===== src/rtl/load_writeback_queue_if.sv =====
// Handshake bundle between the memory stage, the data bus and the register-file write port
// of the load writeback queue.
interface load_writeback_queue_if #(
  parameter int DATA_W = 32,
  parameter int REG_W  = 5
);
  logic              req_valid;
  logic              req_ready;
  logic [REG_W-1:0]  req_dst;
  logic [1:0]        req_size;
  logic              req_signed;
  logic [1:0]        req_offset;
  logic              resp_valid;
  logic [DATA_W-1:0] resp_data;
  logic              alu_valid;
  logic              alu_ready;
  logic [REG_W-1:0]  alu_dst;
  logic [DATA_W-1:0] alu_data;
  logic              wr_en;
  logic [REG_W-1:0]  wr_reg;
  logic [DATA_W-1:0] wr_word;
  logic              load_done;

  modport master (
    output req_valid, req_dst, req_size, req_signed, req_offset,
    output resp_valid, resp_data,
    output alu_valid, alu_dst, alu_data,
    input  req_ready, alu_ready, wr_en, wr_reg, wr_word, load_done
  );

  modport slave (
    input  req_valid, req_dst, req_size, req_signed, req_offset,
    input  resp_valid, resp_data,
    input  alu_valid, alu_dst, alu_data,
    output req_ready, alu_ready, wr_en, wr_reg, wr_word, load_done
  );
endinterface


===== src/rtl/load_writeback_queue.sv =====
// Writeback stage with a FIFO of outstanding loads: aligns bus responses, merges them with
// ALU results onto one registered register-file write port, and exports a pending-load mask.
module load_writeback_queue #(
  parameter int DEPTH  = 4,
  parameter int DATA_W = 32,
  parameter int REG_W  = 5
) (
  input  logic                   clk,
  input  logic                   resetn,
  load_writeback_queue_if.slave  bus,
  input  logic                   flush,
  output logic [(2**REG_W)-1:0]  busy_mask,
  output logic [$clog2(DEPTH):0] pending_cnt,
  output logic                   resp_err
);
  localparam int PTR_W = $clog2(DEPTH);
  localparam int CNT_W = PTR_W + 1;

  logic [REG_W-1:0]  ent_dst    [DEPTH];
  logic [1:0]        ent_size   [DEPTH];
  logic              ent_signed [DEPTH];
  logic [1:0]        ent_offset [DEPTH];
  logic              ent_killed [DEPTH];
  logic              ent_valid  [DEPTH];

  logic [PTR_W-1:0]  head;
  logic [PTR_W-1:0]  tail;
  logic [CNT_W-1:0]  count;

  logic              empty;
  logic              full;
  logic              push;
  logic              pop;
  logic              load_wr;
  logic              alu_acc;
  logic [7:0]        byte_sel;
  logic [15:0]       half_sel;
  logic [DATA_W-1:0] load_word;

  // Ready depends only on occupancy, so a full queue refuses a push even while popping.
  assign empty           = (count == '0);
  assign full            = (count == CNT_W'(DEPTH));
  assign push            = bus.req_valid && !full;
  assign pop             = bus.resp_valid && !empty;
  assign load_wr         = pop && !ent_killed[head];
  assign alu_acc         = bus.alu_valid && !load_wr;
  assign bus.req_ready   = !full;
  assign bus.alu_ready   = !load_wr;
  assign pending_cnt     = count;

  always_comb begin
    byte_sel = bus.resp_data[{ent_offset[head], 3'b000} +: 8];
    half_sel = ent_offset[head][1] ? bus.resp_data[31:16] : bus.resp_data[15:0];
    case (ent_size[head])
      2'd0:    load_word = {{(DATA_W-8){ent_signed[head] & byte_sel[7]}}, byte_sel};
      2'd1:    load_word = {{(DATA_W-16){ent_signed[head] & half_sel[15]}}, half_sel};
      default: load_word = bus.resp_data;
    endcase
  end

  always_comb begin
    busy_mask = '0;
    for (int i = 0; i < DEPTH; i++) begin
      if (ent_valid[i] && !ent_killed[i] && ent_dst[i] != '0)
        busy_mask[ent_dst[i]] = 1'b1;
    end
  end

  // A flush marks live entries killed; a push in the same cycle lands already killed.
  always_ff @(posedge clk or negedge resetn) begin
    if (!resetn) begin
      head  <= '0;
      tail  <= '0;
      count <= '0;
      for (int i = 0; i < DEPTH; i++) begin
        ent_dst[i]    <= '0;
        ent_size[i]   <= '0;
        ent_signed[i] <= 1'b0;
        ent_offset[i] <= '0;
        ent_killed[i] <= 1'b0;
        ent_valid[i]  <= 1'b0;
      end
    end else begin
      if (flush) begin
        for (int i = 0; i < DEPTH; i++) begin
          if (ent_valid[i])
            ent_killed[i] <= 1'b1;
        end
      end
      if (pop) begin
        ent_valid[head] <= 1'b0;
        head            <= head + PTR_W'(1);
      end
      if (push) begin
        ent_dst[tail]    <= bus.req_dst;
        ent_size[tail]   <= bus.req_size;
        ent_signed[tail] <= bus.req_signed;
        ent_offset[tail] <= bus.req_offset;
        ent_killed[tail] <= flush;
        ent_valid[tail]  <= 1'b1;
        tail             <= tail + PTR_W'(1);
      end
      count <= count + CNT_W'(push) - CNT_W'(pop);
    end
  end

  // Register 0 is never written, so both the enable and the load qualifier drop for it.
  always_ff @(posedge clk or negedge resetn) begin
    if (!resetn) begin
      bus.wr_en     <= 1'b0;
      bus.wr_reg    <= '0;
      bus.wr_word   <= '0;
      bus.load_done <= 1'b0;
      resp_err      <= 1'b0;
    end else begin
      bus.wr_en     <= (load_wr && ent_dst[head] != '0) || (alu_acc && bus.alu_dst != '0);
      bus.load_done <= load_wr && ent_dst[head] != '0;
      if (load_wr) begin
        bus.wr_reg  <= ent_dst[head];
        bus.wr_word <= load_word;
      end else if (alu_acc) begin
        bus.wr_reg  <= bus.alu_dst;
        bus.wr_word <= bus.alu_data;
      end
      if (bus.resp_valid && empty)
        resp_err <= 1'b1;
    end
  end
endmodule


===== src/flat_wrapper.sv =====
// flat-port wrapper written by rule: the top's interface ports become plain ports
module load_writeback_queue_flat 
#(
  parameter int DEPTH  = 4,
  parameter int DATA_W = 32,
  parameter int REG_W  = 5
)
  (clk, resetn, flush, busy_mask, pending_cnt, resp_err, bus_req_valid, bus_req_dst, bus_req_size, bus_req_signed, bus_req_offset, bus_resp_valid, bus_resp_data, bus_alu_valid, bus_alu_dst, bus_alu_data, bus_req_ready, bus_alu_ready, bus_wr_en, bus_wr_reg, bus_wr_word, bus_load_done);
  load_writeback_queue_if #(.DATA_W(DATA_W), .REG_W(REG_W)) bus_i ();
  input  logic clk;
  input  logic resetn;
  input  logic flush;
  output logic [(2**REG_W)-1:0] busy_mask;
  output logic [$clog2(DEPTH):0] pending_cnt;
  output logic resp_err;
  input wire logic [$bits(bus_i.req_valid)-1:0] bus_req_valid;
  input wire logic [$bits(bus_i.req_dst)-1:0] bus_req_dst;
  input wire logic [$bits(bus_i.req_size)-1:0] bus_req_size;
  input wire logic [$bits(bus_i.req_signed)-1:0] bus_req_signed;
  input wire logic [$bits(bus_i.req_offset)-1:0] bus_req_offset;
  input wire logic [$bits(bus_i.resp_valid)-1:0] bus_resp_valid;
  input wire logic [$bits(bus_i.resp_data)-1:0] bus_resp_data;
  input wire logic [$bits(bus_i.alu_valid)-1:0] bus_alu_valid;
  input wire logic [$bits(bus_i.alu_dst)-1:0] bus_alu_dst;
  input wire logic [$bits(bus_i.alu_data)-1:0] bus_alu_data;
  output wire logic [$bits(bus_i.req_ready)-1:0] bus_req_ready;
  output wire logic [$bits(bus_i.alu_ready)-1:0] bus_alu_ready;
  output wire logic [$bits(bus_i.wr_en)-1:0] bus_wr_en;
  output wire logic [$bits(bus_i.wr_reg)-1:0] bus_wr_reg;
  output wire logic [$bits(bus_i.wr_word)-1:0] bus_wr_word;
  output wire logic [$bits(bus_i.load_done)-1:0] bus_load_done;
  assign bus_i.req_valid = bus_req_valid;
  assign bus_i.req_dst = bus_req_dst;
  assign bus_i.req_size = bus_req_size;
  assign bus_i.req_signed = bus_req_signed;
  assign bus_i.req_offset = bus_req_offset;
  assign bus_i.resp_valid = bus_resp_valid;
  assign bus_i.resp_data = bus_resp_data;
  assign bus_i.alu_valid = bus_alu_valid;
  assign bus_i.alu_dst = bus_alu_dst;
  assign bus_i.alu_data = bus_alu_data;
  assign bus_req_ready = bus_i.req_ready;
  assign bus_alu_ready = bus_i.alu_ready;
  assign bus_wr_en = bus_i.wr_en;
  assign bus_wr_reg = bus_i.wr_reg;
  assign bus_wr_word = bus_i.wr_word;
  assign bus_load_done = bus_i.load_done;
  load_writeback_queue #(.DEPTH(DEPTH), .DATA_W(DATA_W), .REG_W(REG_W)) u_core (.clk(clk), .resetn(resetn), .bus(bus_i), .flush(flush), .busy_mask(busy_mask), .pending_cnt(pending_cnt), .resp_err(resp_err));
endmodule

===== config.mk =====
export PLATFORM = asap7
export DESIGN_NAME = load_writeback_queue_flat
export DESIGN_NICKNAME = d
export VERILOG_FILES = /design/src/rtl/load_writeback_queue_if.sv /design/src/rtl/load_writeback_queue.sv /design/src/flat_wrapper.sv
export SDC_FILE = /design/constraint.sdc
export NUM_CORES = 1
export LEC_CHECK = 0
export ABC_AREA = 0
export BUFFER_PORTS_ARGS = -buffer_cell BUFx2_ASAP7_75t_R
export CORE_MARGIN = 1
export CORE_UTILIZATION = 55
export CORNER = TC
export DETAILED_ROUTE_END_ITERATION = 12
export GPL_TIMING_DRIVEN = 1
export PLACE_DENSITY = 0.78
export SLEW_MARGIN = 20
export SYNTH_ARGS = -nofsm -noshare
export SYNTH_HDL_FRONTEND = slang
export SYNTH_SLANG_ARGS = --single-unit

===== constraint.sdc =====
# times in ps, capacitances in fF
create_clock -name clk -period 380 [get_ports clk]
set_input_delay 57 -clock clk [delete_from_list [all_inputs] [get_ports clk]]
set_output_delay 57 -clock clk [all_outputs]
set_load 5 [all_outputs]

== Word level (Yosys, flattened, before mapping) ==
Cells that the tools add are included.

* Flip-flop bits (word level): 95
* Input port bits: 85
* Output and inout bits: 77
* Logic and storage cells: 154

* $add $sub $neg: 4
* $lt $le $gt $ge: 12
* Eq/ne operators: 2
* Shift operators: 1
* Multiplexer cells: 54
* Bitwise gates (word level): 10
* Reduce and logical (&&, ||, !) cells: 39

{| class="wikitable"
|+ Operators with widths
! operator !! number
|-
| 2-to-1 mux 32 bit || 6
|-
| bitwise OR 32 bit || 3
|-
| case mux 32 bit (2 select lines) || 1
|-
| indexed part select 32 x 6 -> 8 bit || 1
|-
| nonzero test 5 bit || 6
|-
| 2-to-1 mux 5 bit || 5
|-
| less-than comparator 5 x 6 -> 1 bit (second input constant) || 4
|-
| logical AND 1 bit || 21
|-
| bitwise mux 20 bit || 1
|-
| demux 1 bit (select 5 bit) || 4
|-
| >= comparator 5 x 1 -> 1 bit (second input constant) || 4
|-
| bitwise mux 8 bit || 2
|-
| 2-to-1 mux 16 bit || 1
|-
| 2-to-1 mux 4 bit || 4
|-
| 2-to-1 mux 1 bit || 14
|-
| binary-select mux 5 bit (select 2 bit) || 1
|-
| demux 5 bit (select 2 bit) || 1
|-
| 2-to-1 mux 2 bit || 5
|-
| binary-select mux 2 bit (select 2 bit) || 2
|-
| bitwise mux 4 bit || 2
|-
| logical NOT 1 bit || 8
|-
| >= comparator 3 bit (second input constant) || 2
|-
| less-than comparator 3 x 1 -> 1 bit (second input constant) || 2
|-
| inverter 2 -> 3 bit || 2
|-
| other kinds (16) || 20
|}

== Longest topological paths before layout ==
Gate-level depths: netlist of the first run.

* Depth after elaboration: 11
* Gate-level depth with buffers: 10
* Gate-level depth less buffers: 7

== Worst setup path before layout of the first run ==
Ideal clock, no wire load.

* Kind: register to register
* Start: register u_core.head[0]
* End: register, netlist name u_core.bus.wr_word[30]
* Library setup time: 19.1 ps
* Arrival time: 303.0 ps
* Data required time: 360.9 ps
* Path slack: 57.9 ps
* Cell stages (with the launch flop): 10
* Path buffers: 2
* Clock period less this slack: 322.1 ps
* Cells stage by stage: DFFASRHQNx1 -> BUFx6f -> NAND2x1 -> OA211x2 -> NOR3x2 -> INVx4 -> BUFx2 -> OA211x2 -> INVx1 -> OA31x2

* Cells in the longest elaborated chain, start to end: 9
* Elaborated cells on any way between the ends: 26
* Classes of those cells: eq/ne (1); shift (1); mux (15); bitwise (3); reduce/logical (6)

{| class="wikitable"
|+ RTL lines
! element !! RTL line !! text
|-
| start, declared || load_writeback_queue.sv:26 || <nowiki>logic [PTR_W-1:0] head;</nowiki>
|-
| start signal, assigned || load_writeback_queue.sv:92 || <nowiki>head <= head + PTR_W'(1);</nowiki>
|-
| inverter 2 -> 3 bit (not written as such) * || n/a ||
|-
| branches (longest 8 deep; another with indexed part select 32 x 6 -> 8 bit) || n/a ||
|}

Every way passes the cells marked *. The select of a mux whose other input is x is not followed.
A chain may end at the register's enable or synchronous reset.

== Worst setup path in the final report of the first run ==
* Start: register u_core.ent_valid[2] (netlist name)
* End: output busy_mask[3]

* Cells in the longest elaborated chain, start to end: 7

{| class="wikitable"
|+ RTL lines
! element !! RTL line !! text
|-
| start, declared || load_writeback_queue.sv:24 || <nowiki>logic ent_valid [DEPTH];</nowiki>
|-
| start signal, assigned by index || load_writeback_queue.sv:81 || <nowiki>ent_valid[i] <= 1'b0;</nowiki>
|-
| start signal, assigned by index || load_writeback_queue.sv:91 || <nowiki>ent_valid[head] <= 1'b0;</nowiki>
|-
| start signal, assigned by index || load_writeback_queue.sv:100 || <nowiki>ent_valid[tail] <= 1'b1;</nowiki>
|-
| logical AND 1 bit * (2 in series) || load_writeback_queue.sv:64 || <nowiki>if (ent_valid[i] && !ent_killed[i] && ent_dst[i] != '0)</nowiki>
|-
| 2-to-1 mux 32 bit * || load_writeback_queue.sv:64 ||
|-
| bitwise OR 32 bit (no source line) || n/a ||
|-
| 2-to-1 mux 32 bit * || load_writeback_queue.sv:64 ||
|-
| bitwise OR 32 bit (no source line) || n/a ||
|-
| 2-to-1 mux 32 bit * || load_writeback_queue.sv:64 ||
|-
| end, declared || flat_wrapper.sv:13 || <nowiki>output logic [(2**REG_W)-1:0] busy_mask;</nowiki>
|}

Every way passes the cells marked *; elsewhere a longest branch is shown, timed or not.

==> results.yml, run 1 <==
drt:
  routedWlPerCell_um: 2.17
  drc_errors: 0
  wl_mm: 2.45
  drt_iter0_markers: 391
  vias_per_cell: 7.46
  via_count: 8388
  drt-pass1-iter-count: 4
  ant_nets: 0
timing:
  fin_crit_sh: 1.00
  tns_ps: -2.16
  tightest_slew_ps: 154
  maxSlewHeadroom: 0.519
  setup_viol: 2
  worst_slack_ps: -1.65
  rsz0062_at_grt: "true"
  fin_hold_ws_ps: 9.56
  fmax_mhz: 2620
  final-hold-violation-count: 0
  final_max_slew_viol_count: 0
  finClkSkew_ps: 4.33
  period_needed_ps: 382
floorplanning:
  die_h_um: 15.5
  initial_core_util: 0.561
  fp-row-count: 49
  dieWidth_um: 15.5
  dieArea_um2: 239
  ioPinCount: 162
  fp.coreArea_um2: 178
yosys:
  synth_compound_area_frac: 0.330
  synth.largest_area_cell: "DFFASRHQNx1"
  syn_area_um2: 99.8
  synth_simple_gate_area_frac: 0.204
  synth_fa_ha_area_frac: 0
  synth_comb_area_leader: "compound AO/OA/AOI/OAI gates"
  yosys_register_bits: 95
  synth_xor_area_frac: 0.00803
  ys_warn_count: 1
  yosysSeqAreaShare: 0.361
  syn_inst: 761
  yosysTopAreaCellShare: 0.361
  ys_types: 43
  yosys-top-cells-area: "DFFASRHQNx1 (36%), AO21x1 (7.8%), OA211x2 (5.4%)"
  syn-mean-instance-area_um2: 0.131
pwr:
  p_per_area_nw_per_um2: 19400
  p_leak_nw: 85.8
  vdd_drop_max_mv: 5.69
layout:
  nets: 1107
  diodes: 0
  largest_registers: "u_core.bus.wr_word x32, u_core.ent_dst x20"
  final_cell_mix: "BUFx2 (158), INVx1 (108), DFFASRHQNx1 (95), TIEHIx1 (95), AO21x1 (89)"
  largest_reg_flops: 32
  syn_to_final_growth_pct: 20.9
  largest_register: "u_core.bus.wr_word"
  final_area_um2: 121
  drive_gt1_frac: 0.395
  final_common_cell: "BUFx2"
  fin_util: 0.679
setup_path:
  rr_worst_depth: 7
  reg2reg_to: "u_core.bus.wr_word[23]"
  criticalPathCategory: "reg -> out"
  worstReg2RegStart: "u_core.head[0]"
  reg2reg_slack_ps: 19
  endpoint_kind: "primary output"
  crit_fanout: 8
  worstPathArrival_ps: 325
  worstPathRequired_ps: 323
  cp-start-kind: "flip-flop"
cts:
  clk_pin_slew_ps: 27
  cts_tree: "done"
  clockRootBuffer: "BUFx4"
  numCtsBuffers: 9
  cts.sinks: 95
  cts.path.max_buffers: 2
  clkLatencyLatePin_ps: 67
  h-tree-depth: 3
placed_design:
  gp_congestion: 0.607
  portBuffers: 160
  dp_hpwl_mm: 1.84
  dp_slack_ps: 3.35
  placed_area_um2: 116
global_routing:
  overflow: 0
  grt_max_degree: 43
  track_usage: 0.120
  grt_pass1_vias: 7502
  grt_use_m2: 0.297
  grtUsagem4: 0.0367
  grt-busiest-layer: "M2"
  use_m3: 0.222
  grt_pass1_wl_mm: 3.76
hold_path:
  min_from: "flush"
  hold_end: "u_core.ent_killed[0]"
  hold_class: "in -> reg"
  hold_path_depth: 3
run:
  cap_violations: 0
run_status:
  violations: "negative setup slack"
  outcome: "finished, violations left"
==> what timing repair did <==
item	CTS	global route
setup buffers	8	20
pin swaps	1	1
hold endpoints to repair	0	1
resized for setup	6	13
cloned	0	0
endpoints found under the setup margin	28	48
hold buffers	0	1
==> kinds of logic after synthesis <==
group | after synthesis
xor+xnor | 5
other cells | 2
simple gates | 224
buf+inv | 165
flops | 95
compound gates | 270
==> worst max-delay path by stage <==
| stage | cells after the start | slack, ps | from | to |
|---|---|---|---|---|
| after CTS | 5 | -3 | u_core.pending_cnt[0] | bus_alu_ready |
| final | 7 | -2 | u_core.ent_valid[2] | busy_mask[3] |
| after floorplan | 9 | 58 | u_core.head[0] | u_core.bus.wr_word[30] |
| after global routing | 7 | -11 | u_core.ent_valid[2] | busy_mask[2] |
| after global placement | 7 | 6 | u_core.head[1] | u_core.bus.wr_word[14] |
| after detailed placement | 7 | 3 | u_core.head[1] | u_core.bus.wr_word[8] |
==> worst max-delay path, stage by stage, from the launching register on <==
cell and delay, ps:
DFFASRHQNx1 65, INVx1 18, AND2x2 29, AND3x2 44, AND4x1 34, AO221x1 22, AO21x1 17, BUFx2 27
==> area by class of cell <==
type / count / area [um^2]
Clock buffer: 13 / 1.71
Clock inverter: 3 / 0.248
Fill cell: 1010 / 57.1
Inverter: 115 / 5.22
Multi-Input combinational cell: 499 / 54.5
Sequential cell: 95 / 36.0
Tap cell: 98 / 2.86
Tie cell: 96 / 4.20
Timing Repair Buffer: 206 / 16.0
==> cells in the mapped netlist, drive strengths merged <==
cell / instances
OR4: 3
AO31: 1
AND4: 11
AOI21: 2
AOI211: 4
NOR2: 38
OR2: 6
TIELO: 1
AO211: 3
OA222: 3
TIEHI: 1
OA22: 1
AO21: 89
XOR2: 1
AND2: 34
NAND2: 55
AND5: 3
AO221: 18
AO32: 17
AND3: 45
OR3: 28
INV: 115
OAI22: 1
OA31: 18
OA211: 46
OAI21: 12
NOR3: 1
AO222: 16
DFFASRHQN: 95
OA221: 1
OA21: 29
XNOR2: 4
BUF: 50
AO22: 9
==> per-stage QoR <==
stage	power (mW)	instances
after floorplan	1.89	855
after global placement	2.06	1080
after detailed placement	2.07	1080
after CTS	2.28	1104
after global routing	2.42	1125
final	2.34	1125
==> routing by layer <==
metal  wire, um  part of all wire
M7            0                 0
M6            0                 0
M5          104             0.043
M4          349              0.14
M3         1120              0.46
M2          870              0.36
==> where the power goes <==
group / internal (mW) / total [mW] / switching (mW) / leakage [nW]
clock network: 0.0880 / 0.188 / 0.100 / 2.52
logic: 0.685 / 1.52 / 0.834 / 66.1
registers: 0.516 / 0.637 / 0.121 / 17.2
total: 1.29 / 2.34 / 1.05 / 85.8
Note: power is estimated with default switching activity, not from simulation.
==> inputs of run 2 (changes only) <==
- CAP_MARGIN: unset -> 10
- CORE_UTILIZATION: 55 -> 35
- PLACE_DENSITY: 0.78 -> 0.54
==> run 2 against run 1 <==
The flow now finishes without violations. Setup slack improved by 10 ps. Non-clock buffer count up 8. Core utilization fell by 24 points. Largest power group unchanged. Highest routed layer unchanged.
==> results.yml, run 2 (synthesized netlist as in run 1, its figures left out) <==
hold_path:
  hold_class: "in -> async"
placed_design:
  portBuffers: 160
  dp_slack_ps: 19.2
  dp_hpwl_mm: 2.05
  gp_congestion: 0.567
drt:
  drt-pass1-iter-count: 4
  drt_iter0_markers: 277
  vias_per_cell: 7.28
  ant_nets: 0
  via_count: 8449
  drc_errors: 0
  routedWlPerCell_um: 2.38
  wl_mm: 2.76
floorplanning:
  dieArea_um2: 357
  fp-row-count: 62
  fp.coreArea_um2: 282
  ioPinCount: 162
  initial_core_util: 0.354
  dieWidth_um: 18.9
  die_h_um: 18.9
timing:
  finClkSkew_ps: 5.81
  fin_hold_ws_ps: 6.03
  final-hold-violation-count: 0
  setup_viol: 0
  fmax_mhz: 2690
  worst_slack_ps: 8.36
  maxSlewHeadroom: 0.452
  period_needed_ps: 372
  final_max_slew_viol_count: 0
  fin_crit_sh: 0.978
  tightest_slew_ps: 175
setup_path:
  max_stage_delay_ps: 67
  path_buf_inv: 2
  crit_path_cell_trace: "INVx1 -> AND2x4 -> AND3x4 -> AND4x1 -> AO221x1 -> AO21x1 -> BUFx3"
  cpLargestDelayFamily: "simple AND/OR/NAND/NOR gates"
  cp_slowest_cell: "DFFASRHQNx1"
  endpoint_kind: "primary output"
  criticalPathCategory: "reg -> out"
  rr_worst_depth: 7
  crit_fanout: 8
  cp-start-kind: "flip-flop"
  worstPathRequired_ps: 323
  crit_cells: 7
  worstPathArrival_ps: 315
pwr:
  p_total_mw: 2.36
  p_leak_nw: 87.8
  p_per_area_nw_per_um2: 19100
  vdd_drop_max_mv: 3.85
run:
  cap_violations: 0
layout:
  final_common_cell: "BUFx2"
  largest_reg_flops: 32
  final_cell_mix: "BUFx2 (152), INVx1 (108), DFFASRHQNx1 (95), TIEHIx1 (95), AO21x1 (89)"
  diodes: 0
  fin_util: 0.437
  nets: 1116
  fillers: 1561
  syn_to_final_growth_pct: 23.3
  largest_registers: "u_core.bus.wr_word x32, u_core.ent_dst x20"
  largest_register: "u_core.bus.wr_word"
  drive_gt1_frac: 0.407
global_routing:
  use_m3: 0.165
  grt_max_degree: 62
  grt_use_m2: 0.237
  grt_pass1_vias: 7336
  grt-busiest-layer: "M2"
  overflow: 0
  track_usage: 0.0910
  grt_pass1_wl_mm: 4.11
  grtUsagem4: 0.0232
cts:
  clkLatencyLatePin_ps: 69
  cts_tree: "done"
  cts.path.max_buffers: 2
  clockRootBuffer: "BUFx4"
  cts.sinks: 95
  clk_pin_slew_ps: 33
  numCtsBuffers: 9
  h-tree-depth: 3
run_status:
  outcome: "completed"
==> run 2: cell types whose count changed in the layout (fill, tap and decap cells not counted), sizes merged <==
cell,before,now
INV,118,121
BUF,219,223
CKINVDC,0,2
==> run 2: repair_timing <==
action                                  4_1_cts  5_1_grt
hold endpoints to repair                      2        0
endpoints found under the setup margin       27       32
cloned                                        0        1
setup buffers                                13       21
resized for setup                            13       25
hold buffers                                  1        0
pin swaps                                     0        2
==> run 2: final timing paths <==
path	from	endpoint	slack [ps]
max in group asynchronous	resetn	u_core.ent_size[1]	253
min	resetn	u_core.bus.wr_word[2]	6
min in group clk	flush	u_core.ent_killed[1]	7
max	u_core.ent_valid[2]	busy_mask[1]	8
min reg2reg	u_core.resp_err	u_core.resp_err	55
max reg2reg	u_core.head[0]	u_core.bus.wr_word[22]	16
==> run 2: worst register-to-register path, stage by stage (launching register included) <==
cell and delay (ps):
DFFASRHQNx1 65, BUFx3 27, INVx2 29, AO211x2 57, AND3x1 33, OA211x2 27
OA211x2 60, OA31x2 50
==> run 2: layout make-up <==
cell class | instances | area, um^2 | share of cell area
clock buffers | 9 | 0.919 | 0.00746
clock inverters | 7 | 1.09 | 0.00888
inverters | 115 | 5.25 | 0.0426
multi-input cells | 499 | 55.0 | 0.447
flip-flops and latches | 95 | 36.0 | 0.292
well taps | 124 | 3.62 | 0.0294
tie cells | 96 | 4.20 | 0.0341
repair buffers | 214 | 17.0 | 0.138
repair inverters | 1 | 0.0875 | 0.000710
==> run 2: per-stage QoR <==
step	setup TNS, ps	instance area (um^2)	instances
after floorplan	0	104	855
after global placement	0	117	1108
after detailed placement	0	117	1108
after CTS	0	121	1138
after global routing	-3.77	123	1160
final	0	123	1160
==> run 2: routing by layer <==
metal  part of all wire  vias up  wire, um
M1                    -     3156         -
M2                 0.42     4618      1150
M3                 0.45      590      1240
M4                 0.11       85       296
M5                0.027        0        74
M6                    0        0         0
M7                    0        -         0
==> run 2: where the power goes <==
part           internal [mW]  switching, mW  total, mW
Combinational          0.706          0.859       1.57
Clock                 0.0539          0.114      0.168
Sequential             0.515          0.109      0.624
